[config.mk]
export PLATFORM = asap7
export DESIGN_NAME = eb1_lsu_addrchk_arb
export DESIGN_NICKNAME = d
export VERILOG_FILES = /design/src/rtl/eb1_lsu_addrchk_arb.sv
export SDC_FILE = /design/constraint.sdc
export NUM_CORES = 1
export LEC_CHECK = 0
export ABC_AREA = 1
export BUFFER_PORTS_ARGS = -buffer_cell BUFx2_ASAP7_75t_R
export CAP_MARGIN = 10
export CORE_ASPECT_RATIO = 0.7
export CORE_MARGIN = 0.5
export CORE_UTILIZATION = 45
export CORNER = TC
export CTS_BUF_LIST = BUFx8_ASAP7_75t_R
export CTS_CLUSTER_SIZE = 40
export DETAILED_ROUTE_END_ITERATION = 10
export HOLD_SLACK_MARGIN = 6.0
export PLACE_DENSITY = 0.68
export SYNTH_ARGS = -nofsm -noshare
export SYNTH_HDL_FRONTEND = slang
export SYNTH_SLANG_ARGS = --single-unit
[constraint.sdc]
# times in ps, capacitances in fF
create_clock -name clk -period 510 [get_ports clk]
set_clock_uncertainty 15 [all_clocks]
set_input_delay 0 -clock clk [delete_from_list [all_inputs] [get_ports clk]]
set_output_delay 0 -clock clk [all_outputs]
set_load 5 [all_outputs]
[src/rtl/eb1_lsu_addrchk_arb.sv]
`default_nettype none
// ============================================================================
// Module   : eb1_lsu_addrchk_arb
// Purpose  : Arbitrates the LSU address-check slot between core and DMA,
//            with a forced DMA grant after a bounded run of lost cycles.
// Options  : LSU_ARB_PERF_EN adds perf_dma_stall / perf_force_cnt outputs.
// Revision : 1.0 - initial release
// ============================================================================
module eb1_lsu_addrchk_arb #(
  parameter int DMA_STARVE_MAX = 4,
  parameter int CNT_W          = 4
) (
  input  logic        clk,
  input  logic        rst,
  input  logic        flush,
  input  logic        core_req_valid,
  output logic        core_req_ready,
  input  logic [31:0] core_addr,
  input  logic [1:0]  core_size,
  input  logic        core_store,
  input  logic        dma_req_valid,
  output logic        dma_req_ready,
  input  logic [31:0] dma_addr,
  input  logic [1:0]  dma_size,
  input  logic        dma_store,
  output logic        chk_valid,
  input  logic        chk_ready,
  output logic [31:0] chk_start_addr,
  output logic [31:0] chk_end_addr,
  output logic        chk_by,
  output logic        chk_half,
  output logic        chk_word,
  output logic        chk_store,
  output logic        chk_dma,
  input  logic        chk_access_fault,
  input  logic        chk_misalign_fault,
  output logic        dma_rsp_valid,
  output logic        dma_rsp_error
`ifdef LSU_ARB_PERF_EN
  ,
  output logic        perf_dma_stall,
  output logic [15:0] perf_force_cnt
`endif
);

  localparam logic [0:0]       c_st_arb     = 1'b0;
  localparam logic [0:0]       c_st_force   = 1'b1;
  localparam logic [CNT_W-1:0] c_starve_max = CNT_W'(DMA_STARVE_MAX);

  logic [0:0]       r_state;
  logic [0:0]       w_state_next;
  logic [CNT_W-1:0] r_starve_cnt;
  logic [CNT_W-1:0] w_cnt_next;

  logic        r_out_valid;
  logic [31:0] r_start;
  logic [31:0] r_end;
  logic        r_by;
  logic        r_half;
  logic        r_word;
  logic        r_store;
  logic        r_dma;
  logic        r_rsp_valid;
  logic        r_rsp_error;

  logic        w_slot_open;
  logic        w_core_elig;
  logic        w_core_grant;
  logic        w_dma_grant;
  logic        w_take;
  logic [31:0] w_sel_addr;
  logic [1:0]  w_sel_size;
  logic        w_sel_store;
  logic        w_sz_by;
  logic        w_sz_half;
  logic        w_sz_word;
  logic [1:0]  w_end_off;
  logic        w_handshake;

  // Nothing is granted while reset is asserted so readies read 0 in reset.
  assign w_slot_open = ~rst & (~r_out_valid | chk_ready);
  assign w_core_elig = core_req_valid & ~flush;

  // State register
  always_ff @(posedge clk or posedge rst) begin
    if (rst) begin
      r_state      <= c_st_arb;
      r_starve_cnt <= '0;
    end else begin
      r_state      <= w_state_next;
      r_starve_cnt <= w_cnt_next;
    end
  end

  // Next-state and starvation counter
  always_comb begin
    w_state_next = r_state;
    w_cnt_next   = r_starve_cnt;
    if (w_dma_grant || !dma_req_valid) begin
      w_cnt_next = '0;
    end else if (r_starve_cnt != c_starve_max) begin
      w_cnt_next = r_starve_cnt + 1'b1;
    end
    case (r_state)
      c_st_arb: begin
        if (dma_req_valid && !w_dma_grant && (w_cnt_next == c_starve_max)) begin
          w_state_next = c_st_force;
        end
      end
      c_st_force: begin
        if (w_dma_grant || !dma_req_valid) begin
          w_state_next = c_st_arb;
        end
      end
      default: w_state_next = c_st_arb;
    endcase
  end

  // Grant outputs: core first, except a pending DMA wins while forced.
  always_comb begin
    w_core_grant = 1'b0;
    w_dma_grant  = 1'b0;
    if (w_slot_open) begin
      if ((r_state == c_st_force) && dma_req_valid) begin
        w_dma_grant = 1'b1;
      end else if (w_core_elig) begin
        w_core_grant = 1'b1;
      end else if (dma_req_valid) begin
        w_dma_grant = 1'b1;
      end
    end
  end

  assign core_req_ready = w_core_grant;
  assign dma_req_ready  = w_dma_grant;
  assign w_take         = w_core_grant | w_dma_grant;

  assign w_sel_addr  = w_dma_grant ? dma_addr  : core_addr;
  assign w_sel_size  = w_dma_grant ? dma_size  : core_size;
  assign w_sel_store = w_dma_grant ? dma_store : core_store;

  // Size 3 is folded into word.
  assign w_sz_by   = (w_sel_size == 2'd0);
  assign w_sz_half = (w_sel_size == 2'd1);
  assign w_sz_word = w_sel_size[1];
  assign w_end_off = {w_sz_word, w_sz_word | w_sz_half};

  always_ff @(posedge clk or posedge rst) begin
    if (rst) begin
      r_out_valid <= 1'b0;
      r_start     <= '0;
      r_end       <= '0;
      r_by        <= 1'b0;
      r_half      <= 1'b0;
      r_word      <= 1'b0;
      r_store     <= 1'b0;
      r_dma       <= 1'b0;
    end else if (w_take) begin
      r_out_valid <= 1'b1;
      r_start     <= w_sel_addr;
      r_end       <= w_sel_addr + {30'd0, w_end_off};
      r_by        <= w_sz_by;
      r_half      <= w_sz_half;
      r_word      <= w_sz_word;
      r_store     <= w_sel_store;
      r_dma       <= w_dma_grant;
    end else if (r_out_valid && (chk_ready || (flush && !r_dma))) begin
      r_out_valid <= 1'b0;
    end
  end

  assign w_handshake = r_out_valid & chk_ready & r_dma;

  always_ff @(posedge clk or posedge rst) begin
    if (rst) begin
      r_rsp_valid <= 1'b0;
      r_rsp_error <= 1'b0;
    end else begin
      r_rsp_valid <= w_handshake;
      r_rsp_error <= w_handshake & (chk_access_fault | chk_misalign_fault);
    end
  end

  assign chk_valid      = r_out_valid;
  assign chk_start_addr = r_start;
  assign chk_end_addr   = r_end;
  assign chk_by         = r_by;
  assign chk_half       = r_half;
  assign chk_word       = r_word;
  assign chk_store      = r_store;
  assign chk_dma        = r_dma;
  assign dma_rsp_valid  = r_rsp_valid;
  assign dma_rsp_error  = r_rsp_error;

`ifdef LSU_ARB_PERF_EN
  logic [15:0] r_perf_force_cnt;

  always_ff @(posedge clk or posedge rst) begin
    if (rst) begin
      r_perf_force_cnt <= '0;
    end else if ((r_state == c_st_force) && w_dma_grant && (r_perf_force_cnt != 16'hFFFF)) begin
      r_perf_force_cnt <= r_perf_force_cnt + 16'd1;
    end
  end

  assign perf_dma_stall = dma_req_valid & ~w_dma_grant;
  assign perf_force_cnt = r_perf_force_cnt;
`endif

endmodule
`default_nettype wire

; Word-level counts from Yosys, hierarchy flattened
; Cells that the tools add are included.
[totals]
reg_bits = 77
out_inout_bits = 74
word_cells = 59
input_bits = 78
[classes]
add_sub_neg = 2
mux = 17
eq_ne = 3
bitwise_logic = 13
reduce_logical = 12
[op_table]
columns = operator, n
row1 = $add 32x2->32, 1
row2 = $mux 32, 1
row3 = $mux 1, 12
row4 = $mux 4, 2
row5 = $and 1x1->1, 5
row6 = $logic_and 1x1->1, 5
row7 = $add 4x1->4 const B, 1
row8 = $eq 4x3->1 const B, 1
row9 = $ne 4x3->1 const B, 1
row10 = $not 1->1, 4
row11 = $or 1x1->1, 4
row12 = $logic_not 1->1, 3
row13 = $eq 2x1->1 const B, 1
row14 = $logic_not 2->1, 1
row15 = $logic_or 1x1->1, 2
row16 = $mux 2, 1
row17 = $pmux 1 s2, 1
row18 = $reduce_bool 2->1, 1

; Longest topological paths before layout
; Gate-level depths: netlist of run 1.
[logic_depth]
depth_word = 11
mapped_depth = 16

; Worst setup path before layout of run 1
; Ideal clock, no wire load.
[synth_path]
path_kind = input-to-reg
startpoint = in rst
endpoint = reg r_end[14], in the netlist chk_end_addr[14]
slack_ps = 58.5
path_buffers = 1
cell_stages = 13
arrival_ps = 417.4
required_ps = 475.8
path_cell_list = INVx3 > OAI21x1 > NOR2x2 > NAND2x2 > BUFx3 > NAND2x1 > OAI21x1 > FAx1 > INVx1 > NAND2x1 > NOR2x1 > XOR2x2 > AO21x1
[synth_between]
elab_cells_between_ends = 10
cone_classes = add/sub (1) / eq/ne (1) / mux (4) / bitwise (4)
[synth_rtl]
columns = item, line_no
row1 = "start, declared", 14  ; input logic rst,
row2 = $not 1->1, 81  ; assign w_slot_open = ~rst & (~r_out_valid | chk_ready);
row3 = $and 1x1->1, 81
row4 = $mux 1, 123  ; if (w_slot_open) begin
row5 = $mux 32, 138  ; assign w_sel_addr = w_dma_grant ? dma_addr : core_addr;
row6 = via w_sel_addr[1], 71  ; logic [31:0] w_sel_addr;
row7 = $add 32x2->32, 161  ; r_end <= w_sel_addr + {30'd0, w_end_off};
row8 = "end signal, assigned", 161
row9 = "end, declared", 57  ; logic [31:0] r_end;
; The timed path passes the listed nets, and every way through them passes these cells.
; A chain may end at the register's enable or synchronous reset.

; Worst setup path after layout of run 1
[layout_path]
startpoint = reg r_out_valid, in the netlist chk_valid
endpoint = reg r_end[31], in the netlist chk_end_addr[31]
[layout_between]
elab_chain_cells = 8
elab_cells_between_ends = 11
cone_classes = add/sub (1) / eq/ne (1) / mux (4) / bitwise (5)
[layout_lines]
columns = item, line_no
row1 = "start, declared", 55  ; logic r_out_valid;
row2 = "start signal, assigned", 150  ; r_out_valid <= 1'b0;
row3 = "start signal, assigned", 159  ; r_out_valid <= 1'b1;
row4 = "start signal, assigned", 168  ; r_out_valid <= 1'b0;
row5 = $not 1->1 (*), 81
row6 = $or 1x1->1 (*), 81
row7 = $and 1x1->1 (*), 81
row8 = $mux 1, 123
row9 = $mux 2, 139  ; assign w_sel_size = w_dma_grant ? dma_size : core_size;
row10 = $eq 2x1->1, 144  ; assign w_sz_half = (w_sel_size == 2'd1);
row11 = $or 1x1->1, 146  ; assign w_end_off = {w_sz_word, w_sz_word | w_sz_half};
row12 = $add 32x2->32, 161
; Mark *: on every way between the ends. The rest lies on a longest branch, timed or not.

==> impl_metrics.py, run 1 <==
metrics = {
    "timing": {
        "setup_ws_ps": 27.25,
        "max_freq_mhz": 2071,
        "maxSlewHeadroom": 0.2149,
        "finalSetupViolCount": 0,
        "rsz0062_at_grt": "false",
        "hold_viol": 0,
        "setup_tns_ps": 0,
        "timing.final.crit_share": 0.9466,
        "worst-slew-pin-transition_ps": 251.2,
        "finalCriticalPeriod_ps": 482.8,
        "drv_slew": 0,
    },
    "logic_synthesis": {
        "synth.distinct_cells": 38,
        "yosysWarnings": 1,
        "ys_seq_area_frac": 0.3515,
        "syn_avg_cell_area_sq_um": 0.1226,
        "ys_seq_elements": 77,
        "synthCells": 677,
        "netlist_area_sq_um": 83.03,
    },
    "clocking": {
        "clock-root-buffer": "BUFx8",
        "cts_buffers": 9,
        "cts_sinks": 77,
        "cts_buffer_depth": 2,
        "worstSkewPairLatency_ps": 55,
        "htreeDepth": 3,
        "clk_pin_slew_worst_paths_ps": 18,
        "tritoncts": "built",
    },
    "floorplanning": {
        "die_x_um": 17.24,
        "fp-row-count": 41,
        "start_util": 0.4646,
        "die_area_sq_um": 213.1,
        "core_area_sq_um": 178.7,
        "boundaryPins": 152,
        "die_h_um": 12.37,
    },
    "power_and_ir_drop": {
        "p_leak_nw": 75.30,
        "vdd_ir_drop_max_v": 0.003013,
        "power.density_nw_per_um2": 5701,
    },
    "global_route": {
        "grt_pass1_wl_um": 3086,
        "grt_max_degree": 82,
        "gr-total-overflow": 0,
        "grtUsageTotal": 0.1138,
        "grt_pass1_vias": 6421,
    },
    "placement": {
        "hpwl_um": 1397,
        "pre_cts_ws_ps": 34.22,
        "routabilityCongestion": 0.5788,
        "port_buffers": 151,
        "place_inst": 967,
    },
    "route": {
        "drc": 0,
        "avgRoutedWirePerCell_um": 1.741,
        "drtPass1Iterations": 4,
        "wirelength_um": 1962,
        "first_iter_violations": 90,
        "ant_nets": 0,
        "vias": 6877,
        "via_per_inst": 6.102,
    },
    "layout": {
        "num_antenna_cells": 0,
        "instances_no_fill": 1127,
        "nNetsFinal": 1119,
        "area_delta_synth_final_pct": 33.61,
        "layout-drive-gt1-share": 0.3952,
    },
    "worst_setup_path": {
        "crit_required_ps": 531,
        "worst-setup-path-type": "reg2reg",
        "crit_top_cell": "OAI21x1",
        "worstPathCellList": "INVx4, AOI21x1, NAND2x2, NOR2x2, OAI21x1, AOI21x1, OAI21x1, NOR2x2, NAND3x2, NOR3x1, BUFx2, OAI21x1",
        "slowest_delay_ps": 80,
        "cp_slowest_cell": "DFFASRHQNx1",
        "endpoint_kind": "register",
        "worstPathArrival_ps": 503,
        "worstSetupStartpointType": "register",
        "cp_max_fo": 15,
    },
    "flow_run": {
        "maxCapViolCount": 0,
    },
    "run_status": {
        "outcome": "completed",
    },
    "hold_path": {
        "hold_class": "in2reg",
    },
}
cells in the mapped netlist:
cell type	instances	area [sq um]
BUFx4f	2	0.2333
AND3x1	9	0.7873
NOR2x2	4	0.5832
OA211x2	1	0.1166
BUFx2	16	1.166
BUFx12f	1	0.2624
AO21x2	2	0.2041
NAND2x1	103	9.010
INVx2	1	0.05832
INVx1	147	6.430
NAND3x1	22	3.528
BUFx6f	2	0.2916
OR3x1	4	0.3499
NOR2x1	42	3.674
NAND2x2	8	1.166
DFFASRHQNx1	77	29.19
OA21x2	4	0.4082
AND2x2	56	4.899
INVx4	1	0.08748
AOI21x1	9	1.050
INVx3	1	0.07290
AO32x1	2	0.2333
AND4x1	3	0.3062
NOR3x1	15	2.406
AO221x1	1	0.1458
AO21x1	53	4.636
XNOR2x1	1	0.1750
XOR2x2	11	1.764
OAI21x1	62	7.232
XOR2x1	2	0.3499
TIEHIx1	1	0.04374
AO22x1	1	0.1312
FAx1	1	0.2041
AND2x4	1	0.1458
AOI22x1	2	0.2916
OR2x2	1	0.08748
BUFx3	5	0.4374
NAND3x2	3	0.8748
layout make-up:
cell class	count	area, sq um
clock buffers	9	1.575
clock inverters	7	0.5103
fillers	1027	67.80
inverters	150	6.663
multi-input cells	423	44.78
flip-flops and latches	77	29.19
well taps	82	2.391
tie cells	77	3.368
repair buffers	302	22.47
sequential cells by signal (all words and copies together), names as in the netlist:
register	cells
chk_start_addr	32
chk_end_addr	32
r_starve_cnt	4
chk_valid	1
chk_by	1
dma_rsp_error	1
chk_word	1
chk_store	1
dma_rsp_valid	1
chk_half	1
chk_dma	1
r_state	1
kinds of logic (layout without fill, tap and decap cells):
logic type               Yosys count  count (layout)  share of synthesized area
AND/OR/NAND/NOR                  271             271                     0.3350
buffers and inverters            176             468                     0.1089
AO/OA/AOI/OAI                    137             137                     0.1740
flip-flops                        77              77                     0.3515
XOR/XNOR                          14              14                    0.02757
adder cells (fa/ha/maj)            1               1                   0.002458
other                              1              77                  0.0005268
worst max-delay path: cells and delay by family (launching register included):
family	cells	cell delay, ps
AOI/OAI and AO/OA	5	128
buffers and inverters	2	39
DFF	1	80
and+or+nand+nor	5	191
where the power goes:
| group | total (mW) | switching [mW] | internal [mW] |
|---|---|---|---|
| sequential | 0.199 | 0.0123 | 0.187 |
| clock | 0.133 | 0.0683 | 0.0651 |
| combinational | 0.300 | 0.181 | 0.119 |
| total | 0.632 | 0.261 | 0.371 |
placed cells by master, fill, tap and decap left out, types with 8 or more instances in the layout:
master	Yosys	routed
AND2x2	56	56
AND3x1	9	9
AO21x1	53	52
AOI21x1	9	9
BUFx2	16	287
BUFx3	5	11
BUFx8	0	9
DFFASRHQNx1	77	77
INVx1	147	147
NAND2x1	103	103
NAND2x2	8	8
NAND3x1	22	22
NOR2x1	42	42
NOR3x1	15	15
OAI21x1	62	62
TIEHIx1	1	77
XOR2x2	11	11
timing repair:
item	in CTS	in global routing
setup endpoints to repair	0	2
resized for setup	0	0
hold endpoints to repair	74	1
setup buffers	0	8
hold buffers	135	1
metal layers:
metal	GRT usage	wire, um
M5	0.02802	76
M3	0.2125	901
M7	0	0
M2	0.2815	777
M6	0	0
M4	0.03886	207
through the flow:
step	cell area [sq um]	hold WS (ps)	util	total power, mW
after floorplan	86.36	-9.897	-	0.4086
final	110.9	7.610	0.6207	0.6324
after global routing	110.9	6.958	0.6207	0.6548
after detailed placement	98.24	12.46	0.5496	0.4736
after global placement	98.24	12.76	0.5496	0.4725
after CTS	110.2	6.251	0.6164	0.6333
worst paths after layout:
path	cells past startpoint	slack, ps	startpoint	endpoint
worst max-delay path	12	27	chk_valid	chk_end_addr[31]
worst max register to register	12	27	chk_valid	chk_end_addr[31]
worst min-delay path	5	8	core_size[0]	chk_half
worst min register to register	1	43	chk_start_addr[19]	chk_start_addr[19]
min in group asynchronous	4	15	rst	r_state
max in group asynchronous	4	398	rst	chk_start_addr[28]
Note: power is estimated with default switching activity, not from simulation.
==> run 2, diff against run 1 <==
--- a/config.mk
+++ b/config.mk
@@ -5,18 +5,17 @@
 export SDC_FILE = /design/constraint.sdc
 export NUM_CORES = 1
 export LEC_CHECK = 0
-export ABC_AREA = 1
 export BUFFER_PORTS_ARGS = -buffer_cell BUFx2_ASAP7_75t_R
 export CAP_MARGIN = 10
 export CORE_ASPECT_RATIO = 0.7
 export CORE_MARGIN = 0.5
-export CORE_UTILIZATION = 45
+export CORE_UTILIZATION = 50
 export CORNER = TC
 export CTS_BUF_LIST = BUFx8_ASAP7_75t_R
 export CTS_CLUSTER_SIZE = 40
 export DETAILED_ROUTE_END_ITERATION = 10
 export HOLD_SLACK_MARGIN = 6.0
-export PLACE_DENSITY = 0.68
+export PLACE_DENSITY = 0.74
 export SYNTH_ARGS = -nofsm -noshare
 export SYNTH_HDL_FRONTEND = slang
 export SYNTH_SLANG_ARGS = --single-unit
==> run 2 against run 1 <==
Cell count shrank 8.1%. Critical path depth fell by 1. Register-to-register slack gained 3 ps. Clock power barely moved. Highest routed layer unchanged. Hold slack worse by 0.65 ps. Total power up 3.8%. Area after synthesis is 4.4% lower. Fmax is 0.71% higher. Global-route usage grew 2.8 points. Via count is 8.4% higher. Sequential cell count stayed put. Count of clock-buffer cells in the layout did not move.
==> impl_metrics.py, run 2 <==
metrics = {
    "clocking": {
        "cts_buffer_depth": 2,
        "post_cts.repair.setup_buffers": 0,
        "clock-root-buffer": "BUFx8",
        "htreeDepth": 3,
        "cts_buffers": 9,
        "worstSkewPairLatency_ps": 55,
        "cts_sinks": 77,
        "tritoncts": "built",
        "clk_pin_slew_worst_paths_ps": 16,
    },
    "route": {
        "route.m3.wl_um": 1036,
        "ant_nets": 0,
        "wl_m2_um": 726,
        "wirelength_um": 2148,
        "dr_wl_m4_um": 318,
        "vias": 7458,
        "via_per_inst": 7.199,
        "drc": 0,
        "avgRoutedWirePerCell_um": 2.073,
        "first_iter_violations": 123,
        "drtPass1Iterations": 4,
    },
    "worst_setup_path": {
        "reg2reg_to": "chk_end_addr[30]",
        "path_depth": 11,
        "crit_end": "chk_end_addr[30]",
        "r2r_start": "chk_valid",
        "worstPathCellList": "OA211x2, NAND2x2, AO21x1, FAx1, INVx1, AND4x1, OA211x2, AOI21x1, OR5x1, XNOR2x1, AOI21x1",
        "worstSetupStartpointType": "register",
        "crit_required_ps": 531,
        "cp_max_fo": 20,
        "cp_slowest_cell": "DFFASRHQNx1",
        "regToRegSetupSlack_ps": 31,
        "reg2reg_depth": 11,
        "endpoint_kind": "register",
        "worstPathArrival_ps": 500,
        "slowest_delay_ps": 74,
        "path_buf_inv": 1,
        "critPathLaunch": "chk_valid",
        "crit_family": "compound AO/OA/AOI/OAI gates",
        "worst-setup-path-type": "reg2reg",
    },
    "logic_synthesis": {
        "ys_seq_area_frac": 0.3678,
        "yosys-top-cells-area": "DFFASRHQNx1, AO21x1, AND3x1",
        "synthCells": 614,
        "synth_top_cells_by_count": "INVx1, DFFASRHQNx1, AO21x1",
        "synth.distinct_cells": 45,
        "synth_most_common_cell": "INVx1",
        "yosysTopAreaCell": "DFFASRHQNx1",
        "synth_top_area_share": 0.3678,
        "ys_seq_elements": 77,
        "ys.flop_type": "DFFASRHQNx1",
        "synth-async-reset-ratio": 1.000,
        "yosysWarnings": 1,
        "netlist_area_sq_um": 79.36,
        "syn_avg_cell_area_sq_um": 0.1292,
    },
    "timing": {
        "rsz0062_at_grt": "false",
        "finalSetupViolCount": 0,
        "maxSlewHeadroom": 0.1794,
        "drv_slew": 0,
        "worst-slew-pin-transition_ps": 262.6,
        "finalCriticalPeriod_ps": 479.3,
        "holdWs_ps": 6.960,
        "hold_viol": 0,
        "setup_tns_ps": 0,
        "timing.final.crit_share": 0.9399,
        "max_freq_mhz": 2086,
    },
    "placement": {
        "place_area_sq_um": 93.34,
        "hpwl_um": 1461,
        "port_buffers": 151,
        "routabilityCongestion": 0.5933,
    },
    "layout": {
        "nNetsFinal": 1035,
        "final_common_cell": "BUFx2",
        "area_delta_synth_final_pct": 32.67,
        "n_fill_cell": 800,
        "finalInstanceArea_sq_um": 105.3,
        "layout_common_cells": "BUFx2, INVx1, DFFASRHQNx1, TIEHIx1, AO21x1",
        "num_antenna_cells": 0,
        "layout-drive-gt1-share": 0.4594,
    },
    "floorplanning": {
        "die_h_um": 11.54,
        "core_area_sq_um": 154.0,
        "die_x_um": 16.06,
        "boundaryPins": 152,
        "start_util": 0.5152,
        "die_area_sq_um": 185.3,
        "fp-row-count": 38,
    },
    "global_route": {
        "grt_max_degree": 78,
        "grt_pass1_vias": 6873,
        "gr-total-overflow": 0,
        "grtUsageTotal": 0.1415,
        "grt_pass1_wl_um": 3378,
    },
    "power_and_ir_drop": {
        "combPwrFrac": 0.470,
        "p_leak_nw": 76.43,
        "p_sw_frac": 0.3914,
        "power.density_nw_per_um2": 6234,
        "power.net_switching_uw": 256.9,
        "intPower_uw": 399.4,
        "vdd_ir_drop_max_v": 0.002689,
        "total_power_uw": 656.4,
        "p_clk_frac": 0.198,
        "pwr-share-seq": 0.332,
    },
    "run_status": {
        "outcome": "completed",
    },
    "hold_path": {
        "hold_class": "in2reg",
    },
    "flow_run": {
        "maxCapViolCount": 0,
    },
}
==> run 2: cells by family (layout without fill, tap and decap cells) <==
logic type,after synthesis,after routing,synth area share
XOR/XNOR,17,17,0.03491
flip-flops,77,77,0.3678
AND/OR/NAND/NOR,214,214,0.2537
AO/OA/AOI/OAI,176,176,0.2466
buffers and inverters,128,398,0.09388
adder cells (fa/ha/maj),1,1,0.002572
other,1,77,0.0005512
==> run 2: repair_timing <==
action | 4_1_cts | 5_1_grt
hold buffers | 137 | 0
endpoints found under the hold margin | 70 | 0
gates resized for setup | 0 | 0
==> run 2: how the worst min path moves through the flow <==
stage / slack (ps) / from / cells past startpoint / to
2_1_floorplan: -13 / dma_req_valid / 1 / r_starve_cnt[1]
3_3_place_gp: 12 / chk_misalign_fault / 2 / dma_rsp_error
3_5_place_dp: 12 / chk_misalign_fault / 2 / dma_rsp_error
4_1_cts: 6 / dma_addr[19] / 5 / chk_end_addr[19]
5_1_grt: 8 / dma_addr[6] / 4 / chk_end_addr[6]
6_report: 7 / core_addr[24] / 5 / chk_end_addr[24]
==> run 2: power by group through the flow <==
| stage | clock [mW] | combinational, mW | sequential, mW |
|---|---|---|---|
| final | 0.130 | 0.308 | 0.218 |
| after global routing | 0.137 | 0.320 | 0.219 |
| after CTS | 0.131 | 0.307 | 0.218 |
| after detailed placement | 0 | 0.282 | 0.221 |
| after global placement | 0 | 0.280 | 0.221 |
| after floorplan | 0 | 0.215 | 0.219 |
==> run 2: metal layers <==
layer,vias up,share of wire,global-route usage
M1,2729,-,-
M2,3951,0.34,0.3290
M3,692,0.48,0.2834
M4,86,0.15,0.04653
M5,0,0.030,0.03439
M6,0,0,0
M7,-,0,0
==> run 2: through the flow <==
| step | utilization | setup WS, ps | cells |
|---|---|---|---|
| 2_1_floorplan | - | 0.5261 | 690 |
| 3_3_place_gp | 0.6060 | 53.72 | 884 |
| 3_5_place_dp | 0.6060 | 39.12 | 884 |
| 4_1_cts | 0.6835 | 42.11 | 1036 |
| 5_1_grt | 0.6835 | 25.87 | 1036 |
| 6_report | 0.6835 | 30.67 | 1036 |
==> run 2: final cells by class <==
type | instances | area (sq um) | area share
inverter | 85 | 3.776 | 0.03587
clock buffer | 9 | 1.575 | 0.01496
sequential | 77 | 29.19 | 0.2772
tap | 76 | 2.216 | 0.02105
tie | 77 | 3.368 | 0.03199
clock inverter | 6 | 0.3791 | 0.003601
timing repair buffer | 298 | 22.10 | 0.2099
multi-input combinational | 408 | 42.68 | 0.4053
==> run 2: worst reg2reg max path, stage by stage, from the launching register on <==
cell         delay [ps]
DFFASRHQNx1          74
OA211x2              69
NAND2x2              35
AO21x1               38
FAx1                 35
INVx1                24
AND4x1               35
OA211x2              29
AOI21x1              17
OR5x1                52
XNOR2x1              25
AOI21x1              13
==> run 3, diff against run 2 <==
--- a/config.mk
+++ b/config.mk
@@ -5,13 +5,14 @@
 export SDC_FILE = /design/constraint.sdc
 export NUM_CORES = 1
 export LEC_CHECK = 0
+export ABC_AREA = 1
 export BUFFER_PORTS_ARGS = -buffer_cell BUFx2_ASAP7_75t_R
 export CAP_MARGIN = 10
 export CORE_ASPECT_RATIO = 0.7
 export CORE_MARGIN = 0.5
 export CORE_UTILIZATION = 50
 export CORNER = TC
-export CTS_BUF_LIST = BUFx8_ASAP7_75t_R
+export CTS_BUF_LIST = BUFx16f_ASAP7_75t_R
 export CTS_CLUSTER_SIZE = 40
 export DETAILED_ROUTE_END_ITERATION = 10
 export HOLD_SLACK_MARGIN = 6.0
==> run 3 against run 2 <==
Fmax decreased by 0.92%. Routed wire length decreased by 11%. Register-to-register slack got worse by 4 ps. Non-clock buffer count decreased by 43. Hold slack improved by 0.97 ps. Die area increased by 4.3%. Setup slack got worse by 4.5 ps. Cell area increased by 3.1%. Sequential power decreased by 8%. Utilization decreased by 1.1 points. First-iteration DRC count increased by 35%. Largest cell class unchanged.
==> impl_metrics.py, run 3 (synthesized netlist as in run 1, its figures left out) <==
metrics = {
    "run_status": {
        "outcome": "completed",
    },
    "timing": {
        "rsz0062_at_grt": "false",
        "hold_viol": 0,
        "maxSlewHeadroom": 0.1591,
        "finalCriticalPeriod_ps": 483.8,
        "setup_tns_ps": 0,
        "timing.final.crit_share": 0.9486,
        "worst-slew-pin-transition_ps": 269.1,
        "finalSetupViolCount": 0,
        "max_freq_mhz": 2067,
        "drv_slew": 0,
    },
    "layout": {
        "layout_common_cells": "BUFx2, INVx1, NAND2x1",
        "finalInstanceArea_sq_um": 108.6,
        "area_delta_synth_final_pct": 30.75,
        "nNetsFinal": 1072,
        "n_fill_cell": 858,
        "num_antenna_cells": 0,
        "multi_input_area_sq_um": 44.78,
        "layout-drive-gt1-share": 0.3677,
        "instances_no_fill": 1076,
        "seq_area_sq_um": 29.19,
        "fin_util": 0.6723,
        "final_common_cell": "BUFx2",
    },
    "clocking": {
        "worstSkewPairLatency_ps": 49,
        "cts_sinks": 77,
        "htreeDepth": 3,
        "cts_buffer_depth": 2,
        "cts_buffers": 9,
        "clock-root-buffer": "BUFx16f",
        "tritoncts": "built",
        "clk_pin_slew_worst_paths_ps": 13,
    },
    "placement": {
        "place_area_sq_um": 98.33,
        "routabilityCongestion": 0.5691,
        "hpwl_um": 1410,
        "port_buffers": 151,
        "place_inst": 966,
    },
    "worst_setup_path": {
        "crit_top_cell": "NAND2x1",
        "cp_slowest_cell": "DFFASRHQNx1",
        "cp_max_fo": 17,
        "worst-setup-path-type": "reg2reg",
        "worstSetupStartpointType": "register",
        "worstPathCellList": "OAI21x1, NOR2x2, BUFx3, NAND3x1, NAND2x1, NAND2x1, INVx2, NAND2x1, INVx1, AND2x2, NAND2x1, NOR2x1, XOR2x2, OAI21x1",
        "endpoint_kind": "register",
        "slowest_delay_ps": 78,
        "path_buf_inv": 3,
        "crit_family": "simple AND/OR/NAND/NOR gates",
        "crit_required_ps": 514,
        "worstPathArrival_ps": 488,
    },
    "route": {
        "avgRoutedWirePerCell_um": 1.780,
        "via_per_inst": 6.321,
        "vias": 6801,
        "wirelength_um": 1915,
        "first_iter_violations": 166,
        "drtPass1Iterations": 3,
        "drc": 0,
        "ant_nets": 0,
    },
    "global_route": {
        "grt_pass1_wl_um": 3104,
        "gr-total-overflow": 0,
        "grtUsageTotal": 0.1274,
        "grt_max_degree": 82,
        "grt_pass1_vias": 6384,
    },
    "floorplanning": {
        "boundaryPins": 152,
        "core_area_sq_um": 161.5,
        "die_x_um": 16.40,
        "start_util": 0.5142,
        "fp-row-count": 39,
        "die_area_sq_um": 193.2,
        "die_h_um": 11.78,
    },
    "flow_run": {
        "maxCapViolCount": 0,
    },
    "power_and_ir_drop": {
        "vdd_ir_drop_max_v": 0.003034,
        "total_power_uw": 693.5,
        "p_leak_nw": 73.65,
        "power.density_nw_per_um2": 6388,
    },
    "hold_path": {
        "hold_class": "in2reg",
    },
}
run 3: changes by cell type in the layout (fill, tap and decap cells not counted), sizes merged, moves of 13 or more:
cell,delta
NAND2,+91
INV,+66
OAI21,+59
AND3,-58
BUF,-43
OA21,-41
NOR2,+39
OR3,-35
AND2,+25
AND4,-19
NAND3,+19
AO21,-15
NOR3,+13
OA211,-13
run 3: metal layers:
layer / track usage / vias to the layer above / routed length, um
M6: 0 / 0 / 0
M3: 0.2343 / 448 / 872
M4: 0.03811 / 119 / 213
M2: 0.3199 / 3625 / 742
M5: 0.03738 / 0 / 86
M1: - / 2609 / -
M7: 0 / - / 0
run 3: cell type report:
cell class / instances / area share
clock buffer: 9 / 0.02659
multi-input combinational: 423 / 0.4124
sequential: 77 / 0.2689
timing repair buffer: 255 / 0.1742
inverter: 150 / 0.06138
clock inverter: 7 / 0.004566
tap: 78 / 0.02095
tie: 77 / 0.03102
run 3: stage by stage:
step	setup WS (ps)	hold WS, ps
final	26.20	7.934
after global routing	8.304	8.380
after CTS	31.72	6.247
after detailed placement	33.29	12.67
after global placement	33.69	12.58
after floorplan	58.47	-9.897
run 3: worst min-delay path: stages:
cell	delay (ps)
BUFx2	15
INVx1	8
NAND3x1	10
NAND2x1	17
OAI21x1	10
AO21x2	23
run 3: where the power goes:
group | internal [mW] | total [mW] | switching (mW)
Combinational | 0.111 | 0.288 | 0.178
Clock | 0.126 | 0.205 | 0.0796
Sequential | 0.188 | 0.200 | 0.0121
run 3: path summary, 6_finish.rpt:
check	startpoint	endpoint	slack (ps)	cells after the start
max	chk_valid	chk_end_addr[26]	26	14
max in group asynchronous	rst	chk_start_addr[17]	417	5
max reg2reg	chk_valid	chk_end_addr[26]	26	14
min reg2reg	chk_end_addr[2]	chk_end_addr[2]	41	1
min	dma_addr[9]	chk_end_addr[9]	8	6
min in group asynchronous	rst	chk_valid	11	5
run 3: repair_timing:
action                                  CTS  global route
setup buffers                             0             0
hold buffers                             94             0
endpoints found under the setup margin    0             0
endpoints found under the hold margin   124             0
resized for setup                         0             0
